$ cat src/rtl/bmain_arbiter.sv
// Two-requester bus master arbiter (fetch1 / memory1) with alternating
// tie-break, bus error relay and a per-phase stall timeout.
module bmain_arbiter #(
    parameter logic [15:0] TIMEOUT = 16'd255
) (
    input  logic        clk_core,
    input  logic        reset_n,
    input  logic        fe1_cvalid,
    output logic        bmain_cready_fe1,
    input  logic [26:0] fe1_addr,
    input  logic        fe1_rready,
    output logic        bmain_rvalid_fe1,
    output logic        bmain_error_fe1,
    input  logic        fe1_eack,
    input  logic        mem1_cvalid,
    output logic        bmain_cready_mem1,
    input  logic        mem1_cmd,
    input  logic [26:0] mem1_addr,
    input  logic        mem1_rready,
    output logic        bmain_rvalid_mem1,
    input  logic        mem1_wvalid,
    output logic        bmain_wready_mem1,
    input  logic [31:0] mem1_wdata,
    output logic        bmain_error_mem1,
    input  logic        mem1_eack,
    output logic        bmain_cvalid,
    output logic        bmain_cmd,
    output logic [26:0] bmain_addr,
    input  logic        bus_cready,
    input  logic        bus_rvalid,
    input  logic        bus_rlast,
    output logic        bmain_rready,
    output logic        bmain_wvalid,
    output logic [31:0] bmain_wdata,
    input  logic        bus_wready,
    input  logic        bus_error,
    output logic        bmain_eack
);

    typedef enum logic [2:0] {IDLE, CMD, RDATA, WDATA, ERR} state_t;

    state_t      state, state_nx;
    logic        owner, owner_nx;   // 0 = fe1, 1 = mem1
    logic        lg, lg_nx;
    logic        err_syn, err_syn_nx;
    logic [15:0] cnt, cnt_nx, cnt_inc;

    logic        o_cvalid, o_cmd, o_rready, o_eack;
    logic [26:0] o_addr;
    logic        hs, busy, tmo;
    logic        x_cready, x_rvalid, x_wready, x_error;

    assign o_cvalid = owner ? mem1_cvalid : fe1_cvalid;
    assign o_cmd    = owner ? mem1_cmd    : 1'b1;
    assign o_addr   = owner ? mem1_addr   : fe1_addr;
    assign o_rready = owner ? mem1_rready : fe1_rready;
    assign o_eack   = owner ? mem1_eack   : fe1_eack;

    assign busy    = (state == CMD) || (state == RDATA) || (state == WDATA);
    assign cnt_inc = (cnt == 16'hFFFF) ? cnt : cnt + 16'd1;
    assign tmo     = (TIMEOUT != 16'd0) && (cnt_inc == TIMEOUT);

    always_comb begin
        hs = 1'b0;
        unique case (state)
            CMD:     hs = o_cvalid & bus_cready;
            RDATA:   hs = bus_rvalid & o_rready;
            WDATA:   hs = mem1_wvalid & bus_wready;
            default: hs = 1'b0;
        endcase
    end

    always_ff @(posedge clk_core or negedge reset_n) begin
        if (!reset_n) begin
            state   <= IDLE;
            owner   <= 1'b0;
            lg      <= 1'b0;
            err_syn <= 1'b0;
            cnt     <= 16'd0;
        end else begin
            state   <= state_nx;
            owner   <= owner_nx;
            lg      <= lg_nx;
            err_syn <= err_syn_nx;
            cnt     <= cnt_nx;
        end
    end

    always_comb begin
        state_nx   = state;
        owner_nx   = owner;
        lg_nx      = lg;
        err_syn_nx = err_syn;
        unique case (state)
            IDLE: begin
                if (fe1_cvalid | mem1_cvalid) begin
                    owner_nx = (fe1_cvalid & mem1_cvalid) ? ~lg : mem1_cvalid;
                    lg_nx    = owner_nx;
                    state_nx = CMD;
                end
            end
            CMD, RDATA, WDATA: begin
                if (bus_error) begin
                    err_syn_nx = 1'b0;
                    state_nx   = o_eack ? IDLE : ERR;
                end else if (hs) begin
                    if (state == CMD)
                        state_nx = o_cmd ? RDATA : WDATA;
                    else if ((state == WDATA) || bus_rlast)
                        state_nx = IDLE;
                end else if ((state == CMD) && !o_cvalid) begin
                    state_nx = IDLE;
                end else if (tmo) begin
                    err_syn_nx = 1'b1;
                    state_nx   = ERR;
                end
            end
            ERR: begin
                if (o_eack)
                    state_nx = IDLE;
            end
            default: state_nx = IDLE;
        endcase
    end

    // Stall counter restarts on every phase change or completed beat.
    always_comb begin
        if ((state_nx != state) || hs)
            cnt_nx = 16'd0;
        else if (busy)
            cnt_nx = cnt_inc;
        else
            cnt_nx = cnt;
    end

    always_comb begin
        bmain_cvalid = 1'b0;
        bmain_cmd    = 1'b0;
        bmain_addr   = 27'd0;
        bmain_rready = 1'b0;
        bmain_wvalid = 1'b0;
        bmain_wdata  = 32'd0;
        bmain_eack   = 1'b0;
        x_cready     = 1'b0;
        x_rvalid     = 1'b0;
        x_wready     = 1'b0;
        x_error      = 1'b0;
        unique case (state)
            CMD: begin
                bmain_cvalid = o_cvalid;
                bmain_cmd    = o_cmd;
                bmain_addr   = o_addr;
                x_cready     = bus_cready;
            end
            RDATA: begin
                bmain_rready = o_rready;
                x_rvalid     = bus_rvalid;
            end
            WDATA: begin
                bmain_wvalid = mem1_wvalid;
                bmain_wdata  = mem1_wdata;
                x_wready     = bus_wready;
            end
            ERR: begin
                x_error    = 1'b1;
                bmain_eack = o_eack & ~err_syn;
            end
            default: ;
        endcase
        if (busy && bus_error) begin
            x_error    = 1'b1;
            bmain_eack = o_eack;
        end
    end

    assign bmain_cready_fe1  = ~owner & x_cready;
    assign bmain_cready_mem1 =  owner & x_cready;
    assign bmain_rvalid_fe1  = ~owner & x_rvalid;
    assign bmain_rvalid_mem1 =  owner & x_rvalid;
    assign bmain_wready_mem1 =  owner & x_wready;
    assign bmain_error_fe1   = ~owner & x_error;
    assign bmain_error_mem1  =  owner & x_error;

endmodule

$ cat config.mk
export PLATFORM = ihp-sg13g2
export DESIGN_NAME = bmain_arbiter
export DESIGN_NICKNAME = d
export VERILOG_FILES = /design/src/rtl/bmain_arbiter.sv
export SDC_FILE = /design/constraint.sdc
export NUM_CORES = 1
export LEC_CHECK = 0
export BUFFER_PORTS_ARGS = -buffer_cell sg13g2_buf_2
export CAP_MARGIN = 20
export CORE_ASPECT_RATIO = 0.9
export CORE_MARGIN = 20
export CORE_UTILIZATION = 40
export DETAILED_ROUTE_END_ITERATION = 10
export PLACE_DENSITY = 0.76
export SYNTH_ARGS = -nofsm -noshare
export SYNTH_HDL_FRONTEND = slang
export SYNTH_SLANG_ARGS = --single-unit
export TNS_END_PERCENT = 50
$ cat constraint.sdc
create_clock -name clk_core -period 1.5 [get_ports clk_core]
set_clock_uncertainty 0.1 [all_clocks]
set_input_delay 0.075 -clock clk_core [delete_from_list [all_inputs] [get_ports clk_core]]
set_output_delay 0.075 -clock clk_core [all_outputs]
set_load 0.02 [all_outputs]
==> insert_results.sql, run 1 <==
INSERT INTO impl_metrics (metric_group, metric, value, unit) VALUES
('final_layout', 'layout.area.seq', '1029', 'um2'),
('timing', 'post-route-min-period', '1.416', 'ns'),
('synth', 'synth.lib_cells_used.distinct', '32', ''),
('final_layout', 'areaGrowthSynthToFinish', '49.78', '%'),
('timing', 'drv_fanout', '0', ''),
('synth', 'synth_top_cell_by_area', 'sg13g2_dfrbpq_1', ''),
('final_layout', 'nets', '604', ''),
('setup_path', 'critical_path.most_common_cell', 'sg13g2_buf_2', ''),
('drt', 'drt-initial-drc-count', '228', ''),
('setup_path', 'reg2reg_from', 'cnt[12]', ''),
('setup_path', 'worstRegToRegCells', '6', ''),
('global_route', 'grt_first_pass_wirelength', '19640', 'um'),
('synth', 'syn_area_per_cell', '12.37', 'um2'),
('final_layout', 'postLayoutCoreUtil', '63.23', '%'),
('power', 'leakage', '230.0', 'nW'),
('clocking', 'cts.root.buffer_cell', 'sg13g2_buf_4', ''),
('clocking', 'clock_latency_on_the_worst_skew_pair', '0.19', 'ns'),
('timing', 'drv_slew', '0', ''),
('flow_run', 'maxCapViolations', '0', ''),
('drt', 'post-route-drc-count', '0', ''),
('synth', 'synthesis.instances', '299', ''),
('drt', 'via_per_inst', '5.637', ''),
('final_layout', 'final_layout_size_suffix_gt1_share', '38.69', '%'),
('drt', 'avgRoutedWirePerCell', '27.15', 'um'),
('floorplan', 'start_util', '42.22', '%'),
('synth', 'post-synth-top-area-fraction', '27.81', '%'),
('synth', 'portion_of_the_post_synthesis_area_used_by_sequential_elements', '27.81', '%'),
('timing', 'timing.max_slew.rel_slack', '90.32', '%'),
('timing', 'tightestPinTransition', '0.2427', 'ns'),
('global_route', 'overflow_after_grt', '0', ''),
('synth', 'synth.net_count', '400', ''),
('power', 'power-per-cell-area', '508.8', 'nW/um2'),
('clocking', 'cts_max_level', '2', ''),
('global_route', 'grt_max_degree', '9', ''),
('drt', 'drtPass1Iterations', '4', ''),
('timing', 'setup_total_negative_slack', '0', 'ns'),
('floorplan', 'die_height', '131.2', 'um'),
('hold_path', 'min_path_type', 'in -> async', ''),
('placement', 'gp_congestion', '0.6336', ''),
('final_layout', 'diodes', '0', ''),
('synth', 'yosys_register_bits', '21', ''),
('setup_path', 'timing.reg2reg.setup_slack', '0.09', 'ns'),
('setup_path', 'critical-path-slowest-cell', 'sg13g2_dlygate4sd3_1', ''),
('setup_path', 'required_time_at_the_endpoint_of_the_critical_path', '1.44', 'ns'),
('setup_path', 'max_stage_delay', '0.36', 'ns'),
('clocking', 'tritoncts', 'done', ''),
('timing', 'grt_setup_unrepaired', 'false', ''),
('floorplan', 'n_tap_cell', '0', ''),
('outcome', 'outcome', 'finished, final reports clean', ''),
('timing', 'timing.final.crit_share', '94.40', '%'),
('power', 'vdd_ir_drop_max', '8.665', 'mV'),
('synth', 'post_synth_mux_area_share', '2.452', '%'),
('synth', 'synthSimpleGateAreaFrac', '48.55', '%'),
('global_route', 'grt_antenna_before_repair', '0', ''),
('timing', 'setup_violations', '0', ''),
('global_route', 'number_of_global_route_vias_before_repair', '2708', ''),
('clocking', 'cts_buffer_depth', '2', ''),
('drt', 'detail-route-antenna-nets', '0', ''),
('synth', 'combinational_family_with_the_most_area_after_synthesis', 'simple AND/OR/NAND/NOR gates', ''),
('drt', 'via_count', '2841', ''),
('synth', 'ys_dominant_reg_cell', 'sg13g2_dfrbpq_1', ''),
('floorplan', 'chipWidth', '141.4', 'um'),
('final_layout', 'fill_cells', '510', ''),
('synth', 'synthXorXnorAreaFrac', '0.3924', '%'),
('setup_path', 'timing.critical_path.from_type', 'primary input', ''),
('timing', 'maxClockFrequency', '706.2', 'MHz'),
('placement', 'buffer_ports.inserted', '171', ''),
('power', 'total_power', '2.820', 'mW'),
('floorplan', 'core.rowCount', '23', ''),
('setup_path', 'worst-setup-path-type', 'in -> reg', ''),
('placement', 'dpl.hpwl', '11860', 'um');
power by group:
part | internal (mW) | switching (mW) | total [mW]
clock network | 0.129 | 0.127 | 0.255
logic | 0.671 | 1.01 | 1.69
registers | 0.831 | 0.0483 | 0.879
total | 1.63 | 1.19 | 2.82
state kept, by name, indices dropped and copies added (netlist names):
| name | flops |
|---|---|
| err_syn | 1 |
| cnt | 16 |
| state | 3 |
| lg | 1 |
worst max-delay path by stage:
stage	start	to	slack, ns	cells past startpoint
2_1_floorplan	lg	cnt[13]	0.16	7
3_3_place_gp	cnt[12]	cnt[7]	0.13	6
3_5_place_dp	state[0]	cnt[10]	0.06	7
4_1_cts	lg	bmain_addr[17]	0.003	7
5_1_grt	cnt[14]	cnt[1]	0.004	6
6_report	mem1_cvalid	cnt[7]	0.08	8
area by class of cell:
type	count	area share, %
multi-input cells	248	44.01
repair buffers	216	34.74
flip-flops and latches	21	18.57
clock buffers	5	1.310
inverters	11	1.081
clock inverters	3	0.2947
synth_stat cells, types with 3 or more instances:
library cell	n
sg13g2_and2_1	71
sg13g2_a21oi_1	42
sg13g2_nor2_1	35
sg13g2_dfrbpq_1	21
sg13g2_buf_1	14
sg13g2_nor3_1	14
sg13g2_inv_1	11
sg13g2_and4_1	9
sg13g2_nand2_1	9
sg13g2_nand4_1	9
sg13g2_nor4_1	8
sg13g2_and3_1	6
sg13g2_nand3_1	6
sg13g2_mux2_1	5
sg13g2_nor2b_1	5
sg13g2_o21ai_1	5
sg13g2_a22oi_1	3
sg13g2_buf_8	3
sg13g2_nand2b_1	3
sg13g2_nor4_2	3
sg13g2_or2_1	3
layer usage:
layer / wire length [um] / vias up / track usage, %
Metal5: 26 / - / 0
Metal4: 543 / 2 / 0.7210
Metal1: - / 1459 / -
Metal3: 5296 / 89 / 13.42
Metal2: 7817 / 1291 / 25.91
cell usage in the layout, fill, tap and decap left out, drive strengths merged:
| cell | synthesis | routed |
|---|---|---|
| a22oi | 3 | 3 |
| nor3 | 15 | 15 |
| mux2 | 5 | 5 |
| nor2 | 36 | 36 |
| a221oi | 2 | 2 |
| dlygate4sd3 | 0 | 3 |
| or3 | 2 | 2 |
| nand4 | 9 | 9 |
| inv | 11 | 14 |
| or4 | 1 | 1 |
| a21oi | 42 | 42 |
| and3 | 6 | 6 |
| a21o | 2 | 2 |
| o21ai | 5 | 5 |
| xnor2 | 1 | 1 |
| nand3 | 6 | 6 |
| buf | 19 | 218 |
| dfrbpq | 21 | 21 |
| nand2b | 4 | 4 |
| nor2b | 5 | 5 |
| nand2 | 9 | 9 |
| nand3b | 1 | 1 |
| or2 | 3 | 3 |
| and4 | 9 | 9 |
| nor4 | 11 | 11 |
| and2 | 71 | 71 |
timing repair:
item                                   4_1_cts  5_1_grt
endpoints found under the hold margin        3        0
hold buffers                                 3        0
setup buffers                                0        2
setup endpoints to repair                    0       50
gates resized for setup                      0       11
per-stage QoR:
| step | setup WS, ns | hold WS (ns) | instances | cell area, um2 |
|---|---|---|---|---|
| floorplan | 0.1611 | 0.05405 | 299 | 3700 |
| global placement | 0.1332 | 0.1834 | 491 | 5347 |
| detailed placement | 0.06213 | 0.1888 | 491 | 5347 |
| CTS | 0.003119 | 0.007657 | 502 | 5485 |
| global route | 0.004165 | 0.005343 | 504 | 5541 |
| finish | 0.08395 | 0.009589 | 504 | 5541 |
kinds of logic after synthesis:
| kind of cell | after synthesis |
|---|---|
| compound gates | 54 |
| xor+xnor | 1 |
| buf+inv | 30 |
| flops | 21 |
| mux | 5 |
| simple gates | 188 |
critical path: cells and delay by family:
family                 cells  cell delay (ns)
AO/OA/AOI/OAI              2             0.33
multiplexers               1             0.12
buffers and inverters      3             0.60
AND/OR/NAND/NOR            2             0.23
No activity file was read; power rests on OpenSTA's default activity.
==> run 2: changes to the inputs <==
clock period = 1.4 ns   (was 1.5 ns; I/O delays follow)
==> run 2 against run 1 <==
Power increased by 12%. Critical path type unchanged. Global-route usage increased by 0.25 points. Final cell count increased by 3.0%. Largest power group unchanged. Combinational power increased by 14%. Setup slack got worse by 0.053 ns. First-iteration DRC count decreased by 7.0%.
==> insert_results.sql, run 2 (same netlist as run 1, synthesis figures left out) <==
INSERT INTO impl_metrics (metric_group, metric, value, unit) VALUES
('hold_path', 'min_path_cells', '3', ''),
('timing', 'timing.max_slew.rel_slack', '90.38', '%'),
('final_layout', 'layout_top_registers', 'cnt: 16 flops, state: 3 flops', ''),
('drt', 'detailroute.wirelength.metal4', '323', 'um'),
('clocking', 'cts.root.buffer_cell', 'sg13g2_buf_4', ''),
('placement', 'pre_cts_ws', '0.02077', 'ns'),
('timing', 'setup_total_negative_slack', '0', 'ns'),
('clocking', 'clock_latency_on_the_worst_skew_pair', '0.19', 'ns'),
('setup_path', 'crit_family', 'buffers and inverters', ''),
('clocking', 'clkSlewWorstSetupHoldPaths', '0.04', 'ns'),
('drt', 'post-route-drc-count', '0', ''),
('global_route', 'grtUsageTotal', '9.878', '%'),
('power', 'p_int', '1.817', 'mW'),
('placement', 'dpl.hpwl', '11960', 'um'),
('setup_path', 'critical_path_arrival', '1.31', 'ns'),
('global_route', 'number_of_global_route_vias_before_repair', '2830', ''),
('floorplan', 'core.rowCount', '23', ''),
('drt', 'via_per_inst', '5.559', ''),
('global_route', 'overflow_after_grt', '0', ''),
('final_layout', 'largest-register', 'cnt', ''),
('clocking', 'tritoncts', 'done', ''),
('floorplan', 'die_height', '131.2', 'um'),
('timing', 'drv_slew', '0', ''),
('final_layout', 'highest_count_cells_in_the_layout_ignoring_fill_and_taps', 'sg13g2_buf_2 (186), sg13g2_and2_1 (70), sg13g2_a21oi_1 (42), sg13g2_buf_1 (38), sg13g2_nor2_1 (33)', ''),
('setup_path', 'critical_path_buf_inv_count', '4', ''),
('outcome', 'outcome', 'finished, final reports clean', ''),
('power', 'total_power', '3.146', 'mW'),
('power', 'sw_frac_of_total', '42.25', '%'),
('setup_path', 'reg2reg_from', 'cnt[12]', ''),
('power', 'comb_power_share', '61.1', '%'),
('floorplan', 'n_tap_cell', '0', ''),
('hold_path', 'startpoint_of_the_worst_hold_path', 'fe1_cvalid', ''),
('final_layout', 'final_layout_size_suffix_gt1_share', '40.66', '%'),
('drt', 'avgRoutedWirePerCell', '26.97', 'um'),
('hold_path', 'hold_path_end', 'lg', ''),
('drt', 'metal2Wirelength', '8216', 'um'),
('power', 'vdd_ir_drop_max', '6.940', 'mV'),
('setup_path', 'crit_path_max_fanout', '4', ''),
('timing', 'setup_violations', '0', ''),
('drt', 'drt-initial-drc-count', '212', ''),
('placement', 'post-place-cells', '501', ''),
('timing', 'tightestPinTransition', '0.2412', 'ns'),
('setup_path', 'end_kind', 'flop', ''),
('hold_path', 'min_path_type', 'in -> reg', ''),
('setup_path', 'timing.reg2reg.setup_slack', '0.03', 'ns'),
('power', 'share_seq_of_total_power', '30.1', '%'),
('clocking', 'num_cts_buffers', '5', ''),
('power', 'leakage', '225.3', 'nW'),
('setup_path', 'timing.critical_path.from_type', 'primary input', ''),
('drt', 'drtPass1Iterations', '4', ''),
('timing', 'hold_viol_final', '0', ''),
('power', 'clock_power_share', '8.9', '%'),
('final_layout', 'layout_commonest_cell', 'sg13g2_buf_2', ''),
('global_route', 'grt_first_pass_wirelength', '20210', 'um'),
('floorplan', 'total_die_area', '18550', 'um2'),
('clocking', 'cts_max_level', '2', ''),
('floorplan', 'floorplan.core_area', '8764', 'um2'),
('final_layout', 'layoutNonFillerInstCount', '519', ''),
('timing', 'drv_fanout', '0', ''),
('setup_path', 'max_stage_delay', '0.37', 'ns'),
('final_layout', 'areaGrowthSynthToFinish', '54.68', '%'),
('final_layout', 'nets', '619', ''),
('setup_path', 'critical_path.reg2reg.endpoint', 'cnt[12]', ''),
('power', 'power-per-cell-area', '549.8', 'nW/um2'),
('drt', 'drt_wl_total', '14000', 'um'),
('setup_path', 'required_time_at_the_endpoint_of_the_critical_path', '1.34', 'ns'),
('floorplan', 'chipWidth', '141.4', 'um'),
('clocking', 'cts_buffer_depth', '2', ''),
('timing', 'layout_setup_ws', '0.03061', 'ns'),
('timing', 'grt_setup_unrepaired', 'true', ''),
('setup_path', 'worst-setup-path-type', 'in -> reg', ''),
('final_layout', 'largest_register_ffs', '16', ''),
('placement', 'buffer_ports.inserted', '171', ''),
('floorplan', 'start_util', '42.22', '%'),
('global_route', 'grt_max_degree', '9', ''),
('final_layout', 'postLayoutCoreUtil', '65.30', '%'),
('timing', 'maxClockFrequency', '730.3', 'MHz'),
('final_layout', 'fill_cells', '483', ''),
('setup_path', 'critical-path-slowest-cell', 'sg13g2_dlygate4sd3_1', ''),
('power', 'netSwitchingPower', '1.329', 'mW'),
('placement', 'gp_congestion', '0.6295', ''),
('setup_path', 'worstRegToRegCells', '6', ''),
('drt', 'metal3RoutedLength', '5456', 'um'),
('drt', 'detail-route-antenna-nets', '0', ''),
('setup_path', 'critical_path.cell_chain', 'dlygate4sd3_1 -> buf_2 -> inv_1 -> nand2_1 -> a221oi_1 -> a22oi_1 -> buf_1 -> nor4_1', ''),
('global_route', 'grt_antenna_before_repair', '0', ''),
('drt', 'via_count', '2885', ''),
('floorplan', 'boundaryPins', '172', ''),
('setup_path', 'critPathLaunch', 'bus_cready', ''),
('final_layout', 'diodes', '0', ''),
('timing', 'timing.final.crit_share', '97.81', '%'),
('timing', 'post-route-min-period', '1.369', 'ns'),
('flow_run', 'maxCapViolations', '0', ''),
('clocking', 'clock-sinks', '21', '');
run 2: cell count changes in the layout (fill, tap and decap cells not counted), sizes merged:
| cell | change |
|---|---|
| dlygate4sd3 | +1 |
| buf | +14 |
run 2: timing repair:
item | in CTS | in global routing
pin swaps | 0 | 5
gates resized for setup | 4 | 26
endpoints found under the setup margin | 8 | 76
hold endpoints to repair | 3 | 1
setup buffers | 1 | 5
hold buffers | 3 | 1
run 2: cell type report:
cell class | count | area, um2 | area share (%)
clock inverters | 3 | 16.33 | 0.2854
repair buffers | 231 | 2072 | 36.21
clock buffers | 5 | 72.58 | 1.268
inverters | 11 | 59.88 | 1.046
multi-input cells | 248 | 2469 | 43.15
flip-flops and latches | 21 | 1032 | 18.04
run 2: power by group through the flow:
stage	Combinational, mW	Sequential [mW]	Clock [mW]
global route	2.07	0.949	0.307
floorplan	1.15	0.926	0
finish	1.92	0.946	0.279
global placement	1.76	0.946	0
detailed placement	1.78	0.948	0
CTS	1.82	0.938	0.287
run 2: worst max-delay path by stage:
stage                          end  depth (start not counted)
floorplan                  cnt[13]                          7
global placement            cnt[3]                          6
detailed placement          cnt[7]                          5
CTS                 bmain_addr[24]                          7
global route               cnt[12]                          6
finish                     cnt[12]                          8
run 2: metal layers:
layer   global-route usage, %  vias to the layer above  share of wire, %
Metal4                      0                        0               2.3
Metal5                      0                        -                 0
Metal3                  13.88                       80                39
Metal1                      -                     1489                 -
Metal2                  27.18                     1316                59
run 2: through the flow:
stage	cell area [um2]	hold slack [ns]
final	5723	0.03196
after global routing	5723	0.03615
after global placement	5420	0.1749
after floorplan	3700	0.04905
after CTS	5572	0.001286
after detailed placement	5420	0.1775
run 2: worst reg2reg max path: stages, from the launching register on:
cell and delay (ns):
sg13g2_dfrbpq_1 0.19, sg13g2_or4_1 0.23, sg13g2_nor4_2 0.18, sg13g2_nand3_1 0.13, sg13g2_a22oi_1 0.19, sg13g2_buf_1 0.16
sg13g2_nor4_1 0.07
==> run 3: changes to the inputs <==
clock period = 1.7 ns   (was 1.4 ns; I/O delays follow)
==> run 3 against run 2 <==
Sequential cell count is the same. Combinational power is 24% lower. Global-route usage down 0.25 points.
==> insert_results.sql, run 3 (same netlist as run 1, synthesis figures left out) <==
INSERT INTO impl_metrics (metric_group, metric, value, unit) VALUES
('floorplan', 'floorplan.core_area', '8764', 'um2'),
('clocking', 'tritoncts', 'done', ''),
('final_layout', 'final_layout_size_suffix_gt1_share', '36.69', '%'),
('final_layout', 'areaGrowthSynthToFinish', '47.03', '%'),
('clocking', 'clock_latency_on_the_worst_skew_pair', '0.19', 'ns'),
('timing', 'maxClockFrequency', '640.4', 'MHz'),
('timing', 'grt_setup_unrepaired', 'false', ''),
('timing', 'drv_fanout', '0', ''),
('floorplan', 'core.rowCount', '23', ''),
('clocking', 'clock-sinks', '21', ''),
('drt', 'post-route-drc-count', '0', ''),
('final_layout', 'postLayoutCoreUtil', '62.07', '%'),
('final_layout', 'layout.area.seq', '1029', 'um2'),
('drt', 'drtPass1Iterations', '4', ''),
('power', 'sw_frac_of_total', '42.84', '%'),
('power', 'share_seq_of_total_power', '31.5', '%'),
('floorplan', 'n_tap_cell', '0', ''),
('drt', 'drt-initial-drc-count', '201', ''),
('clocking', 'cts_buffer_depth', '2', ''),
('setup_path', 'crit_path_max_fanout', '8', ''),
('setup_path', 'required_time_at_the_endpoint_of_the_critical_path', '1.67', 'ns'),
('timing', 'timing.final.crit_share', '91.86', '%'),
('clocking', 'cts_max_level', '2', ''),
('clocking', 'number_of_cells_upsized_or_downsized_after_cts', '0', ''),
('clocking', 'num_cts_buffers', '5', ''),
('final_layout', 'layout_top_registers', 'cnt: 16 flops, state: 3 flops', ''),
('global_route', 'grt_first_pass_wirelength', '19640', 'um'),
('timing', 'setup_total_negative_slack', '0', 'ns'),
('timing', 'hold_viol_final', '0', ''),
('setup_path', 'critical_path_arrival', '1.53', 'ns'),
('power', 'netSwitchingPower', '1.051', 'mW'),
('power', 'comb_power_share', '59.1', '%'),
('global_route', 'grt_max_degree', '9', ''),
('drt', 'detail-route-antenna-nets', '0', ''),
('placement', 'post-place-cells', '483', ''),
('global_route', 'overflow_after_grt', '0', ''),
('power', 'clock_power_share', '9.4', '%'),
('floorplan', 'chipWidth', '141.4', 'um'),
('floorplan', 'total_die_area', '18550', 'um2'),
('drt', 'drt_wl_total', '13460', 'um'),
('power', 'leakage', '235.9', 'nW'),
('final_layout', 'largest_register_ffs', '16', ''),
('final_layout', 'multi_input_combinational_cell_area', '2415', 'um2'),
('outcome', 'outcome', 'finished, final reports clean', ''),
('floorplan', 'boundaryPins', '172', ''),
('global_route', 'grtUsageTotal', '9.628', '%'),
('final_layout', 'nets', '596', ''),
('final_layout', 'layout_commonest_cell', 'sg13g2_buf_2', ''),
('floorplan', 'die_height', '131.2', 'um'),
('final_layout', 'largest-register', 'cnt', ''),
('timing', 'tightestPinTransition', '0.3561', 'ns'),
('placement', 'dpl.hpwl', '11620', 'um'),
('global_route', 'grt_antenna_before_repair', '0', ''),
('clocking', 'cts.root.buffer_cell', 'sg13g2_buf_4', ''),
('hold_path', 'min_path_type', 'in -> async', ''),
('setup_path', 'worst-setup-path-type', 'reg -> reg', ''),
('setup_path', 'timing.critical_path.from_type', 'flop', ''),
('power', 'power-per-cell-area', '451.2', 'nW/um2'),
('final_layout', 'diodes', '0', ''),
('timing', 'drv_slew', '0', ''),
('final_layout', 'highest_count_cells_in_the_layout_ignoring_fill_and_taps', 'sg13g2_buf_2 (171), sg13g2_and2_1 (71), sg13g2_a21oi_1 (42), sg13g2_nor2_1 (35), sg13g2_buf_1 (34)', ''),
('placement', 'buffer_ports.inserted', '171', ''),
('timing', 'timing.max_slew.rel_slack', '85.80', '%'),
('flow_run', 'maxCapViolations', '0', ''),
('floorplan', 'start_util', '42.22', '%'),
('timing', 'post-route-min-period', '1.562', 'ns'),
('placement', 'gp_congestion', '0.6480', ''),
('power', 'vdd_ir_drop_max', '8.442', 'mV'),
('power', 'total_power', '2.454', 'mW'),
('drt', 'via_count', '2853', ''),
('final_layout', 'layoutNonFillerInstCount', '496', ''),
('drt', 'avgRoutedWirePerCell', '27.13', 'um'),
('final_layout', 'fill_cells', '515', ''),
('global_route', 'number_of_global_route_vias_before_repair', '2745', ''),
('drt', 'via_per_inst', '5.752', ''),
('setup_path', 'end_kind', 'flop', ''),
('timing', 'setup_violations', '0', ''),
('power', 'p_int', '1.403', 'mW'),
('clocking', 'clkSlewWorstSetupHoldPaths', '0.04', 'ns');
[run 3: changes by cell type in the layout (fill, tap and decap cells not counted), sizes merged]
cell and delta:
dlygate4sd3 -1, buf -22
[run 3: layout make-up]
cell class / count / area share, %
Multi-Input combinational cell: 248 / 44.40
Timing Repair Buffer: 208 / 33.96
Sequential cell: 21 / 18.91
Clock buffer: 5 / 1.334
Inverter: 11 / 1.101
Clock inverter: 3 / 0.3002
[run 3: final timing paths]
path	startpoint	end	slack (ns)	cells past startpoint
worst min register to register	err_syn	err_syn	0.20	2
worst min-delay path	reset_n	cnt[8]	0.02	1
min in group clk_core	fe1_cvalid	lg	0.02	3
max in group asynchronous	reset_n	cnt[14]	1.18	2
worst max-delay path	cnt[12]	cnt[11]	0.14	6
worst max register to register	cnt[12]	cnt[11]	0.14	6
[run 3: per-stage QoR]
stage	setup slack (ns)	cell area, um2	hold WS [ns]
floorplan	0.3611	3700	0.06405
global placement	0.2353	5287	0.1792
detailed placement	0.1198	5287	0.1778
CTS	0.07154	5425	0.01884
global route	0.06039	5440	0.01705
finish	0.1384	5440	0.01955
[run 3: repair_timing]
item                                   CTS  global route
endpoints found under the hold margin    3             0
setup buffers                            0             2
setup endpoints to repair                0             5
hold buffers                             3             0
[run 3: power by group through the flow]
| stage | sequential [mW] | clock, mW | combinational (mW) |
|---|---|---|---|
| floorplan | 0.762 | 0 | 0.945 |
| global placement | 0.779 | 0 | 1.41 |
| detailed placement | 0.783 | 0 | 1.42 |
| CTS | 0.774 | 0.235 | 1.43 |
| global route | 0.780 | 0.255 | 1.57 |
| finish | 0.774 | 0.230 | 1.45 |
[run 3: per-layer routing]
| metal | global-route usage, % | wire length [um] | vias up |
|---|---|---|---|
| Metal5 | 0 | 12 | - |
| Metal4 | 0 | 264 | 4 |
| Metal3 | 13.71 | 5245 | 71 |
| Metal2 | 26.26 | 7933 | 1337 |
| Metal1 | - | - | 1441 |
[run 3: worst max-delay path, stage by stage, from the launching register on]
cell             delay (ns)
sg13g2_dfrbpq_1        0.22
sg13g2_or4_1           0.24
sg13g2_nor4_2          0.28
sg13g2_nand3_1         0.14
sg13g2_a22oi_1         0.16
sg13g2_buf_1           0.21
sg13g2_nor4_1          0.09
